This run uses the IHP SG13G2 PDK with a modified .lib file. The gates' delay, capacitance and power values were changed, so the results differ from those of the original IHP SG13G2. The other PDK files (.lef, .gds, wire RC) are unchanged.

$ cat src/rtl/board_io_pkg.sv
`default_nettype none
// ============================================================================
// Module      : board_io_pkg
// Description : Shared constants and counter-width helper for the board-I/O
//               front-end.
// Revision    : 1.0 - initial release
// ============================================================================
package board_io_pkg;

   localparam int IO_BUS_W = 32;

   // Width of a counter that must hold values 0..n-1.
   function automatic int cnt_w(input int n);
      return (n <= 1) ? 1 : $clog2(n);
   endfunction

endpackage
`default_nettype wire

$ cat src/rtl/board_io_conditioner_if.sv
`default_nettype none
// ============================================================================
// Module      : board_io_conditioner_if
// Description : Pin-side inputs and core-side outputs of the board-I/O
//               conditioner.
// Revision    : 1.0 - initial release
// ============================================================================
interface board_io_conditioner_if #(
   parameter int N_SW    = 10,
   parameter int N_KEY   = 4,
   parameter int N_PULSE = 1
);
   import board_io_pkg::*;

   logic [N_SW-1:0]     i_sw;
   logic [N_KEY-1:0]    i_key_n;
   logic [N_PULSE-1:0]  i_pulse;
   logic [N_SW-1:0]     o_sw;
   logic [N_KEY-1:0]    o_key;
   logic [N_KEY-1:0]    o_key_press;
   logic [N_KEY-1:0]    o_key_release;
   logic [IO_BUS_W-1:0] o_io_sw;
   logic [N_PULSE-1:0]  o_led_stretch;

   modport master (
      output i_sw, i_key_n, i_pulse,
      input  o_sw, o_key, o_key_press, o_key_release, o_io_sw, o_led_stretch
   );

   modport slave (
      input  i_sw, i_key_n, i_pulse,
      output o_sw, o_key, o_key_press, o_key_release, o_io_sw, o_led_stretch
   );

endinterface
`default_nettype wire

$ cat src/rtl/io_debounce.sv
`default_nettype none
// ============================================================================
// Module      : io_debounce
// Description : One input channel: synchroniser, debounce counter and
//               registered rise/fall strobes. Output is active-high.
// Revision    : 1.0 - initial release
// ============================================================================
module io_debounce #(
   parameter int SYNC_STAGES     = 2,
   parameter int DEBOUNCE_CYCLES = 250000,
   parameter bit RESET_LEVEL     = 1'b0
) (
   input  logic clk,
   input  logic rst,
   input  logic i_raw,
   output logic o_level,
   output logic o_rise,
   output logic o_fall
);
   import board_io_pkg::*;

   localparam int               c_cnt_w = cnt_w(DEBOUNCE_CYCLES);
   localparam logic [c_cnt_w-1:0] c_term = c_cnt_w'(DEBOUNCE_CYCLES - 1);

   logic [SYNC_STAGES-1:0] r_sync;
   logic [c_cnt_w-1:0]     r_cnt;
   logic                   r_stable;
   logic                   r_rise;
   logic                   r_fall;
   logic                   w_level;

   // The inactive pin level maps to 0, so active-low keys come out active-high.
   assign w_level = r_sync[SYNC_STAGES-1] ^ RESET_LEVEL;

   always_ff @(posedge clk or posedge rst) begin
      if (rst) begin
         r_sync   <= {SYNC_STAGES{RESET_LEVEL}};
         r_cnt    <= '0;
         r_stable <= 1'b0;
         r_rise   <= 1'b0;
         r_fall   <= 1'b0;
      end else begin
         r_sync <= {r_sync[SYNC_STAGES-2:0], i_raw};
         r_rise <= 1'b0;
         r_fall <= 1'b0;
         if (w_level == r_stable) begin
            r_cnt <= '0;
         end else if (r_cnt == c_term) begin
            r_stable <= w_level;
            r_cnt    <= '0;
            r_rise   <= w_level;
            r_fall   <= ~w_level;
         end else begin
            r_cnt <= r_cnt + 1'b1;
         end
      end
   end

   assign o_level = r_stable;
   assign o_rise  = r_rise;
   assign o_fall  = r_fall;

endmodule
`default_nettype wire

$ cat src/rtl/board_io_conditioner.sv
`default_nettype none
// ============================================================================
// Module      : board_io_conditioner
// Description : Debounces switches and keys, generates key strobes, packs the
//               core switch bus and stretches core pulses for LEDs.
// Revision    : 1.0 - initial release
// ============================================================================
module board_io_conditioner #(
   parameter int N_SW            = 10,
   parameter int N_KEY           = 4,
   parameter int N_PULSE         = 1,
   parameter int SYNC_STAGES     = 2,
   parameter int DEBOUNCE_CYCLES = 250000,
   parameter int STRETCH_CYCLES  = 2500000
) (
   input  logic                   i_clk,
   input  logic                   i_reset,
   board_io_conditioner_if.slave  bus
);
   import board_io_pkg::*;

   localparam int                 c_str_w    = $clog2(STRETCH_CYCLES + 1);
   localparam logic [c_str_w-1:0] c_str_load = c_str_w'(STRETCH_CYCLES);

   if (N_SW + N_KEY > IO_BUS_W) begin : g_chk_bus_width
      $error("board_io_conditioner: N_SW + N_KEY exceeds core switch bus width");
   end
   if (SYNC_STAGES < 2 || DEBOUNCE_CYCLES < 1 || STRETCH_CYCLES < 1) begin : g_chk_params
      $error("board_io_conditioner: illegal SYNC/DEBOUNCE/STRETCH parameter");
   end

   logic [N_SW-1:0]     w_sw;
   logic [N_SW-1:0]     w_unused_sw_rise;
   logic [N_SW-1:0]     w_unused_sw_fall;
   logic [N_KEY-1:0]    w_key;
   logic [N_KEY-1:0]    w_key_rise;
   logic [N_KEY-1:0]    w_key_fall;
   logic [N_PULSE-1:0]  w_led;
   logic [IO_BUS_W-1:0] w_io_sw;

   for (genvar g = 0; g < N_SW; g++) begin : g_sw
      io_debounce #(
         .SYNC_STAGES     (SYNC_STAGES),
         .DEBOUNCE_CYCLES (DEBOUNCE_CYCLES),
         .RESET_LEVEL     (1'b0)
      ) u_deb (
         .clk     (i_clk),
         .rst     (i_reset),
         .i_raw   (bus.i_sw[g]),
         .o_level (w_sw[g]),
         .o_rise  (w_unused_sw_rise[g]),
         .o_fall  (w_unused_sw_fall[g])
      );
   end

   for (genvar g = 0; g < N_KEY; g++) begin : g_key
      io_debounce #(
         .SYNC_STAGES     (SYNC_STAGES),
         .DEBOUNCE_CYCLES (DEBOUNCE_CYCLES),
         .RESET_LEVEL     (1'b1)
      ) u_deb (
         .clk     (i_clk),
         .rst     (i_reset),
         .i_raw   (bus.i_key_n[g]),
         .o_level (w_key[g]),
         .o_rise  (w_key_rise[g]),
         .o_fall  (w_key_fall[g])
      );
   end

   // A trigger reloads the full count even while already stretching.
   for (genvar g = 0; g < N_PULSE; g++) begin : g_stretch
      logic [c_str_w-1:0] r_cnt;

      always_ff @(posedge i_clk or posedge i_reset) begin
         if (i_reset) begin
            r_cnt <= '0;
         end else if (bus.i_pulse[g]) begin
            r_cnt <= c_str_load;
         end else if (r_cnt != '0) begin
            r_cnt <= r_cnt - 1'b1;
         end
      end

      assign w_led[g] = (r_cnt != '0);
   end

   always_comb begin
      w_io_sw              = '0;
      w_io_sw[N_SW-1:0]    = w_sw;
      w_io_sw[N_SW+:N_KEY] = w_key;
   end

   assign bus.o_sw          = w_sw;
   assign bus.o_key         = w_key;
   assign bus.o_key_press   = w_key_rise;
   assign bus.o_key_release = w_key_fall;
   assign bus.o_io_sw       = w_io_sw;
   assign bus.o_led_stretch = w_led;

endmodule
`default_nettype wire

$ cat src/flat_wrapper.sv
// flat-port wrapper written by rule: the top's interface ports become plain ports
module board_io_conditioner_flat import board_io_pkg::*;
#(
   parameter int N_SW            = 10,
   parameter int N_KEY           = 4,
   parameter int N_PULSE         = 1,
   parameter int SYNC_STAGES     = 2,
   parameter int DEBOUNCE_CYCLES = 250000,
   parameter int STRETCH_CYCLES  = 2500000
)
  (i_clk, i_reset, bus_i_sw, bus_i_key_n, bus_i_pulse, bus_o_sw, bus_o_key, bus_o_key_press, bus_o_key_release, bus_o_io_sw, bus_o_led_stretch);
  board_io_conditioner_if #(.N_SW(N_SW), .N_KEY(N_KEY), .N_PULSE(N_PULSE)) bus_i ();
  input  logic i_clk;
  input  logic i_reset;
  input wire logic [$bits(bus_i.i_sw)-1:0] bus_i_sw;
  input wire logic [$bits(bus_i.i_key_n)-1:0] bus_i_key_n;
  input wire logic [$bits(bus_i.i_pulse)-1:0] bus_i_pulse;
  output wire logic [$bits(bus_i.o_sw)-1:0] bus_o_sw;
  output wire logic [$bits(bus_i.o_key)-1:0] bus_o_key;
  output wire logic [$bits(bus_i.o_key_press)-1:0] bus_o_key_press;
  output wire logic [$bits(bus_i.o_key_release)-1:0] bus_o_key_release;
  output wire logic [$bits(bus_i.o_io_sw)-1:0] bus_o_io_sw;
  output wire logic [$bits(bus_i.o_led_stretch)-1:0] bus_o_led_stretch;
  assign bus_i.i_sw = bus_i_sw;
  assign bus_i.i_key_n = bus_i_key_n;
  assign bus_i.i_pulse = bus_i_pulse;
  assign bus_o_sw = bus_i.o_sw;
  assign bus_o_key = bus_i.o_key;
  assign bus_o_key_press = bus_i.o_key_press;
  assign bus_o_key_release = bus_i.o_key_release;
  assign bus_o_io_sw = bus_i.o_io_sw;
  assign bus_o_led_stretch = bus_i.o_led_stretch;
  board_io_conditioner #(.N_SW(N_SW), .N_KEY(N_KEY), .N_PULSE(N_PULSE), .SYNC_STAGES(SYNC_STAGES), .DEBOUNCE_CYCLES(DEBOUNCE_CYCLES), .STRETCH_CYCLES(STRETCH_CYCLES)) u_core (.i_clk(i_clk), .i_reset(i_reset), .bus(bus_i));
endmodule
$ cat config.mk
export PLATFORM = ihp-sg13g2
export DESIGN_NAME = board_io_conditioner_flat
export DESIGN_NICKNAME = d
export VERILOG_FILES = /design/src/rtl/board_io_pkg.sv /design/src/rtl/board_io_conditioner_if.sv /design/src/rtl/io_debounce.sv /design/src/rtl/board_io_conditioner.sv /design/src/flat_wrapper.sv
export SDC_FILE = /design/constraint.sdc
export NUM_CORES = 1
export LEC_CHECK = 0
export BUFFER_PORTS_ARGS = -buffer_cell sg13g2_buf_2
export CORE_MARGIN = 25
export CORE_UTILIZATION = 28
export DETAILED_ROUTE_END_ITERATION = 7
export HOLD_SLACK_MARGIN = 0.02
export LIB_FILES = /design/modified/sg13g2_stdcell_typ_1p20V_25C.lib
export PLACE_DENSITY = 0.39
export SLEW_MARGIN = 10
export SYNTH_ARGS = -nofsm -noshare
export SYNTH_HDL_FRONTEND = slang
export SYNTH_SLANG_ARGS = --single-unit
$ cat constraint.sdc
create_clock -name i_clk -period 15.9 [get_ports i_clk]
set_input_delay 2.385 -clock i_clk [delete_from_list [all_inputs] [get_ports i_clk]]
set_output_delay 2.385 -clock i_clk [all_outputs]
set_load 0.03 [all_outputs]
$ cat ihp-sg13g2_excerpts/config.mk
# From ihp-sg13g2/config.mk (excerpt)
# A value set with ?= is a default, which the design's own settings replace.
export DONT_USE_CELLS += \
sg13g2_lgcp_1 \
sg13g2_sighold \
sg13g2_slgcp_1 \
sg13g2_dfrbp_2
export IO_PLACER_V ?= Metal2
export IO_PLACER_H ?= Metal3
export CORE_MARGIN ?= 17.5
export PLACE_DENSITY ?= 0.65
export MIN_ROUTING_LAYER    ?= Metal2
export MAX_ROUTING_LAYER    ?= Metal5
$ cat ihp-sg13g2_excerpts/tech.lef
# From ihp-sg13g2/lef/sg13g2_tech.lef (excerpt)
LAYER Metal1
  TYPE ROUTING ;
  DIRECTION HORIZONTAL ;
  PITCH 0.42 ;
  WIDTH 0.16 ;
END Metal1
LAYER Metal2
  TYPE ROUTING ;
  DIRECTION VERTICAL ;
  PITCH 0.48 ;
  WIDTH 0.20 ;
END Metal2
LAYER Metal3
  TYPE ROUTING ;
  DIRECTION HORIZONTAL ;
  PITCH 0.42 ;
  WIDTH 0.20 ;
END Metal3
LAYER Metal4
  TYPE ROUTING ;
  DIRECTION VERTICAL ;
  PITCH 0.48 ;
  WIDTH 0.20 ;
END Metal4
LAYER Metal5
  TYPE ROUTING ;
  DIRECTION HORIZONTAL ;
  PITCH 0.42 ;
  WIDTH 0.20 ;
END Metal5
# From ihp-sg13g2/lef/sg13g2_stdcell.lef (excerpt)
SITE CoreSite
  CLASS CORE ;
  SIZE 0.48 BY 3.78 ;
END CoreSite
$ cat ihp-sg13g2_excerpts/setRC.tcl
# From ihp-sg13g2/setRC.tcl (excerpt)
# Resistance in kohm and capacitance in pF, per um of wire. Final timing uses extracted values instead.
set_layer_rc -layer Metal2 -resistance 2.53519E-03 -capacitance 1.69121E-04
set_layer_rc -layer Metal3 -resistance 1.54329E-03 -capacitance 1.82832E-04
set_layer_rc -layer Metal4 -resistance 6.31424E-04 -capacitance 1.66454E-04
set_layer_rc -layer Metal5 -resistance 6.84051E-04 -capacitance 8.57431E-05
set_wire_rc -signal -resistance 2.07259E-03 -capacitance 1.73072E-04
set_wire_rc -clock -resistance 2.48603E-03 -capacitance 1.44812E-04
$ cat ihp-sg13g2_excerpts/modified/cells.lib
/* Modified .lib (not the original IHP SG13G2 values) */
/* An excerpt, not the whole library; the values are the modified ones that the flow read. It holds,
   for a selection of cell families, the type with the most total area after synthesis of the first
   run. It also covers part of the worst setup path after synthesis of the first run. Some of that
   path's arcs have their delay table, with only the index points near the path's slews and loads.
   The other tables are samples, cut to their first index points. Other cells, attributes and tables
   are omitted. */
/* /design/modified/sg13g2_stdcell_typ_1p20V_25C.lib (modified) */
library (sg13g2_stdcell_typ_1p20V_25C) {
  delay_model : table_lookup;
  capacitive_load_unit (1,pf);
  leakage_power_unit : "1pW";
  time_unit : "1ns";
  voltage_unit : "1V";
  input_threshold_pct_fall : 50;
  input_threshold_pct_rise : 50;
  nom_voltage : 1.2;
  output_threshold_pct_fall : 50;
  output_threshold_pct_rise : 50;
  slew_lower_threshold_pct_fall : 20;
  slew_lower_threshold_pct_rise : 20;
  slew_upper_threshold_pct_fall : 80;
  slew_upper_threshold_pct_rise : 80;
  power_lut_template (POWER_7x7ds1) {
    variable_1 : input_transition_time;
    variable_2 : total_output_net_capacitance;
  }
  lu_table_template (TIMING_DELAY_7x7ds1) {
    variable_1 : input_net_transition;
    variable_2 : total_output_net_capacitance;
  }
  power_lut_template (passive_POWER_7x1ds1) {
    variable_1 : input_transition_time;
  }
  cell (sg13g2_a21oi_1) {
    area : 9.072;
    cell_leakage_power : 211.782;
    pin (Y) {
      direction : "output";
      function : "!((A1*A2)+B1)";
      timing () {
        related_pin : "A1";
        timing_sense : negative_unate;
        timing_type : combinational;
        cell_rise (TIMING_DELAY_7x7ds1) {
          index_1 ("0.0186, 0.0966, 0.174");
          index_2 ("0.001, 0.0234");
          values ( \
            "0.0243933, 0.0929256", \
            "0.0377769, 0.109804", \
            "0.045103, 0.123995" \
          );
        }
      }
    }
    pin (A1) {
      direction : "input";
      capacitance : 0.00430991;
    }
    pin (A2) {
      direction : "input";
      capacitance : 0.00436077;
    }
    pin (B1) {
      direction : "input";
      capacitance : 0.00411595;
    }
  }
  cell (sg13g2_and4_1) {
    area : 14.5152;
    cell_leakage_power : 311.413;
    pin (X) {
      direction : "output";
      function : "(A*B*C*D)";
      timing () {
        related_pin : "A";
        timing_sense : positive_unate;
        timing_type : combinational;
        cell_rise (TIMING_DELAY_7x7ds1) {
          index_1 ("0.0186, 0.0966, 0.174");
          index_2 ("0.001, 0.0234, 0.039");
          values ( \
            "0.0739589, 0.127823, 0.157442", \
            "0.093509, 0.147818, 0.177385", \
            "0.109476, 0.164382, 0.194145" \
          );
        }
      }
    }
    pin (A) {
      direction : "input";
      capacitance : 0.00246456;
    }
    pin (B) {
      direction : "input";
      capacitance : 0.00259562;
    }
    pin (C) {
      direction : "input";
      capacitance : 0.00259084;
    }
    pin (D) {
      direction : "input";
      capacitance : 0.00259912;
    }
  }
  cell (sg13g2_buf_1) {
    area : 7.2576;
    cell_leakage_power : 230.563;
    pin (X) {
      direction : "output";
      function : "A";
      timing () {
        related_pin : "A";
        timing_sense : positive_unate;
        timing_type : combinational;
        cell_rise (TIMING_DELAY_7x7ds1) {
          index_1 ("0.0186, 0.0966, 0.174");
          index_2 ("0.001, 0.0234, 0.039");
          values ( \
            "0.0367787, 0.0853331, 0.117579", \
            "0.061401, 0.110429, 0.142727", \
            "0.0768031, 0.126376, 0.158614" \
          );
        }
      }
    }
    pin (A) {
      direction : "input";
      capacitance : 0.00314611;
    }
  }
  cell (sg13g2_dfrbpq_1) {
    area : 48.9888;
    cell_leakage_power : 990.401;
    pin (Q) {
      direction : "output";
      function : "IQ";
      timing () {
        related_pin : "CLK";
        timing_sense : non_unate;
        timing_type : rising_edge;
        cell_fall (TIMING_DELAY_7x7ds1) {
          index_1 ("0.0186, 0.0966, 0.174");
          index_2 ("0.0234, 0.039, 0.0648");
          values ( \
            "0.152656, 0.177924, 0.219627", \
            "0.180203, 0.20557, 0.247252", \
            "0.198638, 0.223978, 0.265646" \
          );
        }
      }
    }
    pin (CLK) {
      direction : "input";
      capacitance : 0.00409913;
      internal_power () {
        rise_power (passive_POWER_7x1ds1) {
          index_1 ("0.0186, 0.0966");
          values ( \
            "0.0192214, 0.0185493" \
          );
        }
      }
    }
    pin (D) {
      direction : "input";
      capacitance : 0.00210104;
    }
    pin (RESET_B) {
      direction : "input";
      capacitance : 0.00752826;
    }
    ff (IQ,IQN) {
      clear : "RESET_B'";
      clocked_on : "CLK";
      next_state : "D";
    }
  }
  cell (sg13g2_inv_1) {
    area : 5.4432;
    cell_leakage_power : 158.138;
    pin (Y) {
      direction : "output";
      function : "!(A)";
      timing () {
        related_pin : "A";
        timing_sense : negative_unate;
        timing_type : combinational;
        cell_rise (TIMING_DELAY_7x7ds1) {
          index_1 ("0.0186, 0.0966, 0.174");
          index_2 ("0.001, 0.0234, 0.039");
          values ( \
            "0.0168631, 0.0696155, 0.105072", \
            "0.0326634, 0.104451, 0.14132", \
            "0.0405566, 0.132045, 0.173214" \
          );
        }
      }
    }
    pin (A) {
      direction : "input";
      capacitance : 0.00372769;
    }
  }
  cell (sg13g2_mux2_1) {
    area : 18.144;
    cell_leakage_power : 332.558;
    pin (X) {
      direction : "output";
      function : "(!S*A0)+(S*A1)";
      timing () {
        related_pin : "A0";
        timing_sense : positive_unate;
        timing_type : combinational;
        cell_rise (TIMING_DELAY_7x7ds1) {
          index_1 ("0.0186, 0.0966");
          index_2 ("0.001, 0.0234");
          values ( \
            "0.0629876, 0.119291", \
            "0.0913016, 0.14787" \
          );
        }
      }
    }
    pin (A0) {
      direction : "input";
      capacitance : 0.0040318;
    }
    pin (A1) {
      direction : "input";
      capacitance : 0.00418268;
    }
    pin (S) {
      direction : "input";
      capacitance : 0.00732295;
    }
  }
  cell (sg13g2_nand2b_1) {
    area : 9.072;
    pin (Y) {
      direction : "output";
      function : "!(!A_N*B)";
      timing () {
        related_pin : "A_N";
        timing_sense : positive_unate;
        timing_type : combinational;
        cell_fall (TIMING_DELAY_7x7ds1) {
          index_1 ("0.174, 0.3294");
          index_2 ("0.001, 0.0234, 0.039");
          values ( \
            "0.110246, 0.203295, 0.264961", \
            "0.136945, 0.231044, 0.292946" \
          );
        }
      }
    }
    pin (A_N) {
      direction : "input";
      capacitance : 0.00300452;
    }
    pin (B) {
      direction : "input";
      capacitance : 0.004054;
    }
  }
  cell (sg13g2_nand4_1) {
    area : 10.8864;
    cell_leakage_power : 208.784;
    pin (Y) {
      direction : "output";
      function : "!(A*B*C*D)";
      timing () {
        related_pin : "D";
        timing_sense : negative_unate;
        timing_type : combinational;
        cell_fall (TIMING_DELAY_7x7ds1) {
          index_1 ("0.0966, 0.174, 0.3294");
          index_2 ("0.001, 0.0234");
          values ( \
            "0.104442, 0.278386", \
            "0.12144, 0.300899", \
            "0.14639, 0.339854" \
          );
        }
      }
    }
    pin (A) {
      direction : "input";
      capacitance : 0.00384718;
    }
    pin (B) {
      direction : "input";
      capacitance : 0.00403386;
    }
    pin (C) {
      direction : "input";
      capacitance : 0.00405895;
    }
    pin (D) {
      direction : "input";
      capacitance : 0.00401912;
    }
  }
  cell (sg13g2_nor2_1) {
    area : 7.2576;
    cell_leakage_power : 174.969;
    pin (Y) {
      direction : "output";
      function : "!(A+B)";
      internal_power () {
        related_pin : "B";
        rise_power (POWER_7x7ds1) {
          index_1 ("0.0186, 0.0966");
          index_2 ("0.001, 0.0234");
          values ( \
            "0.00221144, 0.00262507", \
            "0.00212886, 0.0023743" \
          );
        }
      }
    }
    pin (A) {
      direction : "input";
      capacitance : 0.00370963;
    }
    pin (B) {
      direction : "input";
      capacitance : 0.00356125;
    }
  }
  cell (sg13g2_nor4_2) {
    area : 21.7728;
    pin (Y) {
      direction : "output";
      function : "!(A+B+C+D)";
      timing () {
        related_pin : "A";
        timing_sense : negative_unate;
        timing_type : combinational;
        cell_rise (TIMING_DELAY_7x7ds1) {
          index_1 ("0.0186, 0.0966");
          index_2 ("0.001, 0.0468");
          values ( \
            "0.0922993, 0.320475", \
            "0.113428, 0.34206" \
          );
        }
      }
    }
    pin (A) {
      direction : "input";
      capacitance : 0.00702583;
    }
    pin (B) {
      direction : "input";
      capacitance : 0.00697494;
    }
    pin (C) {
      direction : "input";
      capacitance : 0.00691991;
    }
    pin (D) {
      direction : "input";
      capacitance : 0.00675144;
    }
  }
  cell (sg13g2_o21ai_1) {
    area : 9.072;
    cell_leakage_power : 316.6;
    pin (Y) {
      direction : "output";
      function : "!((A1+A2)*B1)";
      timing () {
        related_pin : "A1";
        timing_sense : negative_unate;
        timing_type : combinational;
        cell_rise (TIMING_DELAY_7x7ds1) {
          index_1 ("0.0186, 0.0966");
          index_2 ("0.001, 0.0234, 0.039");
          values ( \
            "0.0507995, 0.169957, 0.251548", \
            "0.0724647, 0.194584, 0.276391" \
          );
        }
      }
    }
    pin (A1) {
      direction : "input";
      capacitance : 0.00333783;
    }
    pin (A2) {
      direction : "input";
      capacitance : 0.00330719;
    }
    pin (B1) {
      direction : "input";
      capacitance : 0.00317753;
    }
  }
  cell (sg13g2_or3_1) {
    area : 12.7008;
    cell_leakage_power : 143.869;
    pin (X) {
      direction : "output";
      function : "(A+B+C)";
      timing () {
        related_pin : "A";
        timing_sense : positive_unate;
        timing_type : combinational;
        cell_rise (TIMING_DELAY_7x7ds1) {
          index_1 ("0.0186, 0.0966");
          index_2 ("0.001, 0.0234");
          values ( \
            "0.0335693, 0.0687424", \
            "0.0548298, 0.090208" \
          );
        }
      }
    }
    pin (A) {
      direction : "input";
      capacitance : 0.00347627;
    }
    pin (B) {
      direction : "input";
      capacitance : 0.00338702;
    }
    pin (C) {
      direction : "input";
      capacitance : 0.00322013;
    }
  }
  cell (sg13g2_tielo) {
    area : 7.2576;
    cell_leakage_power : 81.5657;
    pin (L_LO) {
      direction : "output";
      function : "0";
    }
  }
  cell (sg13g2_xnor2_1) {
    area : 14.5152;
    cell_leakage_power : 327.209;
    pin (Y) {
      direction : "output";
      function : "!(A^B)";
      timing () {
        related_pin : "A";
        timing_sense : non_unate;
        timing_type : combinational;
        cell_rise (TIMING_DELAY_7x7ds1) {
          index_1 ("0.0186, 0.0966");
          index_2 ("0.001, 0.0234, 0.039");
          values ( \
            "0.0348135, 0.119306, 0.176862", \
            "0.0524402, 0.139893, 0.197683" \
          );
        }
      }
      internal_power () {
        related_pin : "B";
        rise_power (POWER_7x7ds1) {
          index_1 ("0.0186, 0.0966");
          index_2 ("0.001, 0.0234");
          values ( \
            "0.00867058, 0.00863454", \
            "0.00830304, 0.00847488" \
          );
        }
      }
    }
    pin (A) {
      direction : "input";
      capacitance : 0.00584666;
    }
    pin (B) {
      direction : "input";
      capacitance : 0.00529184;
    }
  }
}
The following results are with the modified .lib, not the original.
### The excerpt's cells in the synthesized netlist of the first run

Instances and area
* dfrbpq_1: count 324, total area 15872.4 µm²
* xnor2_1: count 150, total area 2177.3 µm²
* nor2_1: count 189, total area 1371.7 µm²
* buf_1: count 150, total area 1088.6 µm²
* nand4_1: count 85, total area 925.3 µm²
* and4_1: count 37, total area 537.1 µm²
* mux2_1: count 29, total area 526.2 µm²
* inv_1: count 69, total area 375.6 µm²
* o21ai_1: count 32, total area 290.3 µm²
* a21oi_1: count 27, total area 244.9 µm²
* or3_1: count 15, total area 190.5 µm²
* nor4_2: count 5, total area 108.9 µm²
* nand2b_1: count 7, total area 63.5 µm²
* tielo: count 1, total area 7.3 µm²
* other types (16): count 496, total area 5085.7 µm²
* total: count 1616, total area 28865.3 µm²

### Worst setup path after synthesis of the first run, arc by arc

No wires, ideal clock.

* path type: register -> output
* clock arrival at the launching flip-flop: 0.0000 ns

Arc by arc
* dfrbpq_1: arc CLK->Q, edge in and out rise->fall, input transition 0.0000 ns, load capacitance 0.0243 pF, cell delay 0.1475 ns, output arrival 0.1475 ns
* nor4_2: arc A->Y, edge in and out fall->rise, input transition 0.0594 ns, load capacitance 0.0406 pF, cell delay 0.3007 ns, output arrival 0.4482 ns
* nand4_1: arc D->Y, edge in and out rise->fall, input transition 0.3265 ns, load capacitance 0.0134 pF, cell delay 0.2527 ns, output arrival 0.7010 ns
* nand2b_1: arc A_N->Y, edge in and out fall->fall, input transition 0.1918 ns, load capacitance 0.0300 pF, cell delay 0.2326 ns, output arrival 0.9336 ns

* data arrival time: 0.9336 ns
* data required time: 13.5150 ns
* path slack: 12.5814 ns

The following results are with the modified .lib, not the original.
==> results of run 1 <==
-- power breakdown --
group          total, mW  internal [mW]  switching (mW)
Combinational     0.0506         0.0176          0.0326
Sequential          1.96           1.94          0.0116
Clock               1.35           1.02           0.330
-- flip-flops by register name, summed over array words and instances (netlist names) --
name and cells:
u_core.g_sw.u_deb.r_sync 20, u_core.g_sw.u_deb.o_level 10, u_core.g_key.u_deb.o_rise 4, u_core.g_sw.u_deb.r_cnt 180, u_core.g_key.u_deb.o_fall 4, u_core.g_key.u_deb.r_cnt 72, u_core.g_key.u_deb.o_level 4, u_core.g_stretch.r_cnt 22
u_core.g_key.u_deb.r_sync 8
-- layer usage --
metal	vias to the layer above	global-route usage, %
Metal3	78	7.425
Metal5	-	0
Metal2	5047	10.08
Metal1	5941	-
Metal4	0	0
-- area by class of cell --
class                           count  area (um2)
Clock buffer                       57        2586
Inverter                           69       375.6
Clock inverter                      1       10.89
Sequential cell                   324       15870
Multi-Input combinational cell   1072       11520
Fill cell                        6544       69960
Timing Repair Buffer              152        1199
Tie cell                           18       130.6
-- cell families after synthesis --
kind of cell              count (synthesis)  share of synthesized area, %
and+or+nand+nor                         745                         24.31
DFF                                     324                         54.99
xor gates and xnor gates                223                         11.21
buffers and inverters                   219                         5.073
AOI/OAI and AO/OA                        75                         2.564
muxes                                    29                         1.823
other                                     1                       0.02514
-- how the worst min path moves through the flow --
stage / startpoint / end / slack [ns]
after floorplan: u_core.g_key[0].u_deb.r_sync[0]$_DFF_PP1_ / u_core.g_key[0].u_deb.r_sync[1]$_DFF_PP1_ / 0.13
after global placement: u_core.g_key[1].u_deb.r_sync[0]$_DFF_PP1_ / u_core.g_key[1].u_deb.r_sync[1]$_DFF_PP1_ / 0.14
after detailed placement: u_core.g_sw[5].u_deb.r_sync[0]$_DFF_PP0_ / u_core.g_sw[5].u_deb.r_sync[1]$_DFF_PP0_ / 0.14
after CTS: u_core.g_sw[5].u_deb.r_sync[0]$_DFF_PP0_ / u_core.g_sw[5].u_deb.r_sync[1]$_DFF_PP0_ / 0.14
after global routing: u_core.g_sw[5].u_deb.r_sync[0]$_DFF_PP0_ / u_core.g_sw[5].u_deb.r_sync[1]$_DFF_PP0_ / 0.14
final: u_core.g_sw[5].u_deb.r_sync[0]$_DFF_PP0_ / u_core.g_sw[5].u_deb.r_sync[1]$_DFF_PP0_ / 0.14
-- metrics by stage --
step                util, %  total power, mW
global route          31.18            3.409
global placement      28.63            2.019
detailed placement    28.63            2.019
floorplan                 -            2.042
finish                31.18            3.358
CTS                   31.18            3.371
-- layout by cell type (no fill, tap or decap), types with 5 or more instances in the layout --
| cell | instances |
|---|---|
| a21oi_1 | 27 |
| and4_1 | 37 |
| nand3_1 | 73 |
| nor2b_1 | 12 |
| xnor2_1 | 150 |
| a21o_1 | 13 |
| o21ai_1 | 32 |
| nor4_1 | 105 |
| and3_1 | 5 |
| mux2_1 | 29 |
| nor3_1 | 121 |
| nand4_1 | 85 |
| tielo | 18 |
| buf_1 | 99 |
| or2_1 | 8 |
| nand2_1 | 68 |
| nor2_1 | 189 |
| nor4_2 | 5 |
| or4_1 | 5 |
| or3_1 | 15 |
| buf_16 | 57 |
| inv_1 | 69 |
| dfrbpq_1 | 324 |
| nand2b_1 | 7 |
| buf_2 | 53 |
| xor2_1 | 73 |
==> results.json, run 1 <==
{
  "post-synth-top-count-cell": "dfrbpq_1",
  "cts_setup_buffers": 0,
  "clock-root-buffer": "buf_16",
  "overflow": 0,
  "hold_buffers": 0,
  "pre_cts_slack_ns": 11.89,
  "netlist_instances": 1616,
  "relSlewSlack_pct": 81.53,
  "path_clk_slew_ns": 0.02,
  "syn_area_per_cell_um2": 17.86,
  "status": "completed",
  "cts_resized": 0,
  "drv_fanout": 0,
  "r2r_start": "u_core.g_sw[6].u_deb.r_cnt[5]$_DFF_PP0_",
  "cp_top_family": "buffers and inverters",
  "slowest_stage": "buf_1",
  "post_drt_wl_per_cell_um": 26.48,
  "arrival_ns": 3.80,
  "syn_area_mm2": 0.02887,
  "num_tap_cells": 0,
  "rows": 84,
  "antenna_found_initial": 0,
  "cts_made_buffers": 50,
  "synth_seq_cells": 324,
  "vias": 11070,
  "grt_pass1_vias": 11780,
  "rr_worst_depth": 4,
  "rr_endpoint": "u_core.g_sw[6].u_deb.r_cnt[17]$_DFF_PP0_",
  "synth_cell_types": 30,
  "wl_um": 44830,
  "setup_ws_ns": 12.19,
  "start_util_pct": 28.39,
  "ys_top_cells_by_area": "dfrbpq_1, xnor2_1, nor2_1",
  "portBuffers": 53,
  "cts.sinks": 324,
  "path_buf_inv": 8,
  "start_kind": "primary input",
  "cp.depth": 8,
  "synth_largest_area_cell": "dfrbpq_1",
  "ys.flop_type": "dfrbpq_1",
  "place.gp.congestion": 0.4814,
  "required_ns": 15.99,
  "critPathCaptureType": "asynchronous set/reset pin",
  "synth_common_cells": "dfrbpq_1, nor2_1, buf_1, xnor2_1, nor3_1",
  "ant_nets": 0,
  "p_leak_nw": 6603,
  "fin_crit_ns": 3.710,
  "cts_max_path_buffers": 3,
  "wl_metal4_um": 251,
  "chipHeight_um": 371.1,
  "ir_drop_uv": 1872,
  "crit_end": "u_core.g_sw[4].u_deb.r_cnt[7]$_DFF_PP0_",
  "drv_slew": 0,
  "clkLatencyLatePin_ns": 0.22,
  "post-route-drc-count": 0,
  "max-cap-violations": 0,
  "track_usage_pct": 4.316,
  "hpwlAfterDp_um": 31670,
  "area_delta_synth_final_pct": 9.806,
  "synth_top_area_share_pct": 54.99,
  "firstDrtPassIters": 4,
  "dr_wl_metal3_um": 21090,
  "die_area_mm2": 0.1377,
  "slowest_delay_ns": 0.23,
  "path_common_cell": "buf_1",
  "post-route-period-util_pct": 23.34,
  "io_pins": 72,
  "final-setup-viol-count": 0,
  "powerDensity_mw_per_mm2": 105.9,
  "fin_cells": 1693,
  "wl_metal2_um": 23490,
  "cp_cell_sequence": "buf_2, inv_1, buf_1, buf_1, buf_1, buf_1, buf_1, buf_1",
  "critPathMaxFanout": 8,
  "nNetsFinal": 1704,
  "fmax_ghz": 0.2695,
  "setup_tns_ns": 0,
  "criticalPathCategory": "in -> async",
  "r2r_slack_ns": 14.60,
  "seq_area_frac_synth_pct": 54.99,
  "drt_iter0_drc": 373,
  "holdWs_ns": 0.1385,
  "min_path_cells": 0,
  "synth_warnings": 1,
  "die_x_um": 371.1,
  "antenna_cells": 0,
  "fin_area_mm2": 0.03170,
  "rsz0062_at_grt": "false",
  "hold_viol": 0,
  "cts_tree": "done",
  "skew_ns": 0.004090,
  "via_per_inst": 6.536,
  "ctsHtreeMaxLevel": 3,
  "fp.coreArea_mm2": 0.1017,
  "worstMarginPinSlew_ns": 0.4632,
  "min_path_type": "reg -> reg",
  "grt_max_degree": 9,
  "crit_path_start": "i_reset",
  "grt_pass1_wl_um": 74310,
  "highest_layer": "Metal4",
  "post_dp_cell_area_mm2": 0.02910,
  "dp_cells": 1635,
  "final_layout_size_suffix_gt1_share_pct": 7.029
}
Power figures use the tool's default switching activity.
==> run 2: changes to the inputs <==
PLACE_DENSITY = 0.41   (was 0.39)
clock period = 3 ns   (was 15.9 ns; I/O delays follow)
The following results are with the modified .lib, not the original.
==> results.json, run 2 (synthesis gave the netlist of run 1 again) <==
{
  "io_pins": 72,
  "skew_ns": 0.004718,
  "crit_path_start": "u_core.g_stretch[0].r_cnt[4]$_DFFE_PP0P_",
  "rsz0062_at_grt": "false",
  "grt_pass1_vias": 11720,
  "fmax_ghz": 0.5706,
  "hold_start": "u_core.g_sw[0].u_deb.r_sync[0]$_DFF_PP0_",
  "ir_drop_uv": 6554,
  "cts_setup_buffers": 0,
  "reg.largest.list": "u_core.g_sw.u_deb.r_cnt (180), u_core.g_key.u_deb.r_cnt (72), u_core.g_stretch.r_cnt (22)",
  "r2r_start": "u_core.g_stretch[0].r_cnt[14]$_DFFE_PP0P_",
  "status": "completed",
  "cts_tree": "done",
  "fin_area_mm2": 0.03173,
  "cts_max_path_buffers": 3,
  "clock-root-buffer": "buf_16",
  "slowest_delay_ns": 0.36,
  "final_cell_mix": "dfrbpq_1, nor2_1, xnor2_1",
  "place.gp.congestion": 0.4800,
  "min_path_type": "reg -> reg",
  "p_leak_nw": 6594,
  "vias": 10990,
  "die_x_um": 371.1,
  "drv_fanout": 0,
  "largest-register": "u_core.g_sw.u_deb.r_cnt",
  "drv_slew": 0,
  "cts_made_buffers": 50,
  "critPathCaptureType": "output port",
  "post-route-drc-count": 0,
  "cts_resized": 0,
  "relSlewSlack_pct": 82.35,
  "arrival_ns": 1.30,
  "slowest_stage": "nor4_2",
  "wl_um": 43900,
  "area_delta_synth_final_pct": 9.913,
  "pre_cts_slack_ns": 1.420,
  "final_common_cell": "dfrbpq_1",
  "overflow": 0,
  "start_util_pct": 28.39,
  "path_clk_slew_ns": 0.02,
  "nNetsFinal": 1707,
  "setup_tns_ns": 0,
  "post-route-period-util_pct": 58.42,
  "setup_ws_ns": 1.247,
  "critPathMaxFanout": 8,
  "max-cap-violations": 0,
  "largest_reg_flops": 180,
  "cp_cell_sequence": "nor4_2, nand4_1, nand2b_1, buf_2",
  "cts.sinks": 324,
  "criticalPathCategory": "reg -> out",
  "firstDrtPassIters": 4,
  "powerDensity_mw_per_mm2": 559.9,
  "ant_nets": 0,
  "track_usage_pct": 4.250,
  "num_tap_cells": 0,
  "hold_buffers": 0,
  "drt_iter0_drc": 390,
  "start_kind": "flop",
  "portBuffers": 53,
  "post_dp_cell_area_mm2": 0.02913,
  "clkLatencyLatePin_ns": 0.22,
  "finalPower_mw": 17.76,
  "fin_cells": 1696,
  "antenna_found_initial": 0,
  "antenna_cells": 0,
  "via_per_inst": 6.478,
  "chipHeight_um": 371.1,
  "final_layout_size_suffix_gt1_share_pct": 7.193,
  "final-setup-viol-count": 0,
  "ctsHtreeMaxLevel": 3,
  "nFillCells": 6564,
  "grt_max_degree": 9,
  "post_drt_wl_per_cell_um": 25.89,
  "die_area_mm2": 0.1377,
  "utilization_pct": 31.21,
  "dp_cells": 1638,
  "rows": 84,
  "fin_crit_ns": 1.753,
  "required_ns": 2.55,
  "holdWs_ns": 0.1373,
  "grt_pass1_wl_um": 73130,
  "worstMarginPinSlew_ns": 0.4427,
  "hold_viol": 0,
  "fp.coreArea_mm2": 0.1017,
  "hpwlAfterDp_um": 31120
}
run 2: changes by cell type in the layout (fill, tap and decap cells not counted):
| cell | before | now |
|---|---|---|
| buf_1 | 99 | 100 |
| buf_2 | 53 | 55 |
| inv_1 | 69 | 68 |
| inv_4 | 1 | 2 |
run 2: cell type report:
cell class / instances / area (um2) / area share, %
inverters: 69 / 381.0 / 1.201
repair buffers: 155 / 1225 / 3.860
tie cells: 18 / 130.6 / 0.4118
multi-input cells: 1072 / 11520 / 36.31
clock buffers: 57 / 2586 / 8.149
flip-flops and latches: 324 / 15870 / 50.03
clock inverters: 1 / 10.89 / 0.03431
run 2: final timing paths:
check	end	cells past startpoint	slack (ns)
worst max-delay path	bus_o_led_stretch	4	1.25
worst min-delay path	u_core.g_sw[0].u_deb.r_sync[1]$_DFF_PP0_	0	0.14
worst max register to register	u_core.g_stretch[0].r_cnt[1]$_DFFE_PP0P_	5	1.72
worst min register to register	u_core.g_sw[0].u_deb.r_sync[1]$_DFF_PP0_	0	0.14
max in group asynchronous	u_core.g_key[3].u_deb.r_cnt[17]$_DFF_PP0_	6	1.73
min in group asynchronous	u_core.g_sw[4].u_deb.r_sync[1]$_DFF_PP0_	2	0.40
run 2: metal layers:
metal,global-route usage [%],routed length [um],vias up
Metal5,0,0,-
Metal4,0,201,0
Metal3,7.100,19930,52
Metal2,10.19,23770,4986
Metal1,-,-,5949
run 2: power by group:
group | internal [mW] | switching, mW
clock | 5.38 | 1.74
sequential | 10.3 | 0.0603
combinational | 0.0954 | 0.173
total | 15.8 | 1.98
run 2: critical path, delay by kind of cell, from the launching register on:
family                 cells  cell delay, ns
buffers and inverters      1            0.09
and+or+nand+nor            3            0.81
DFF                        1            0.17
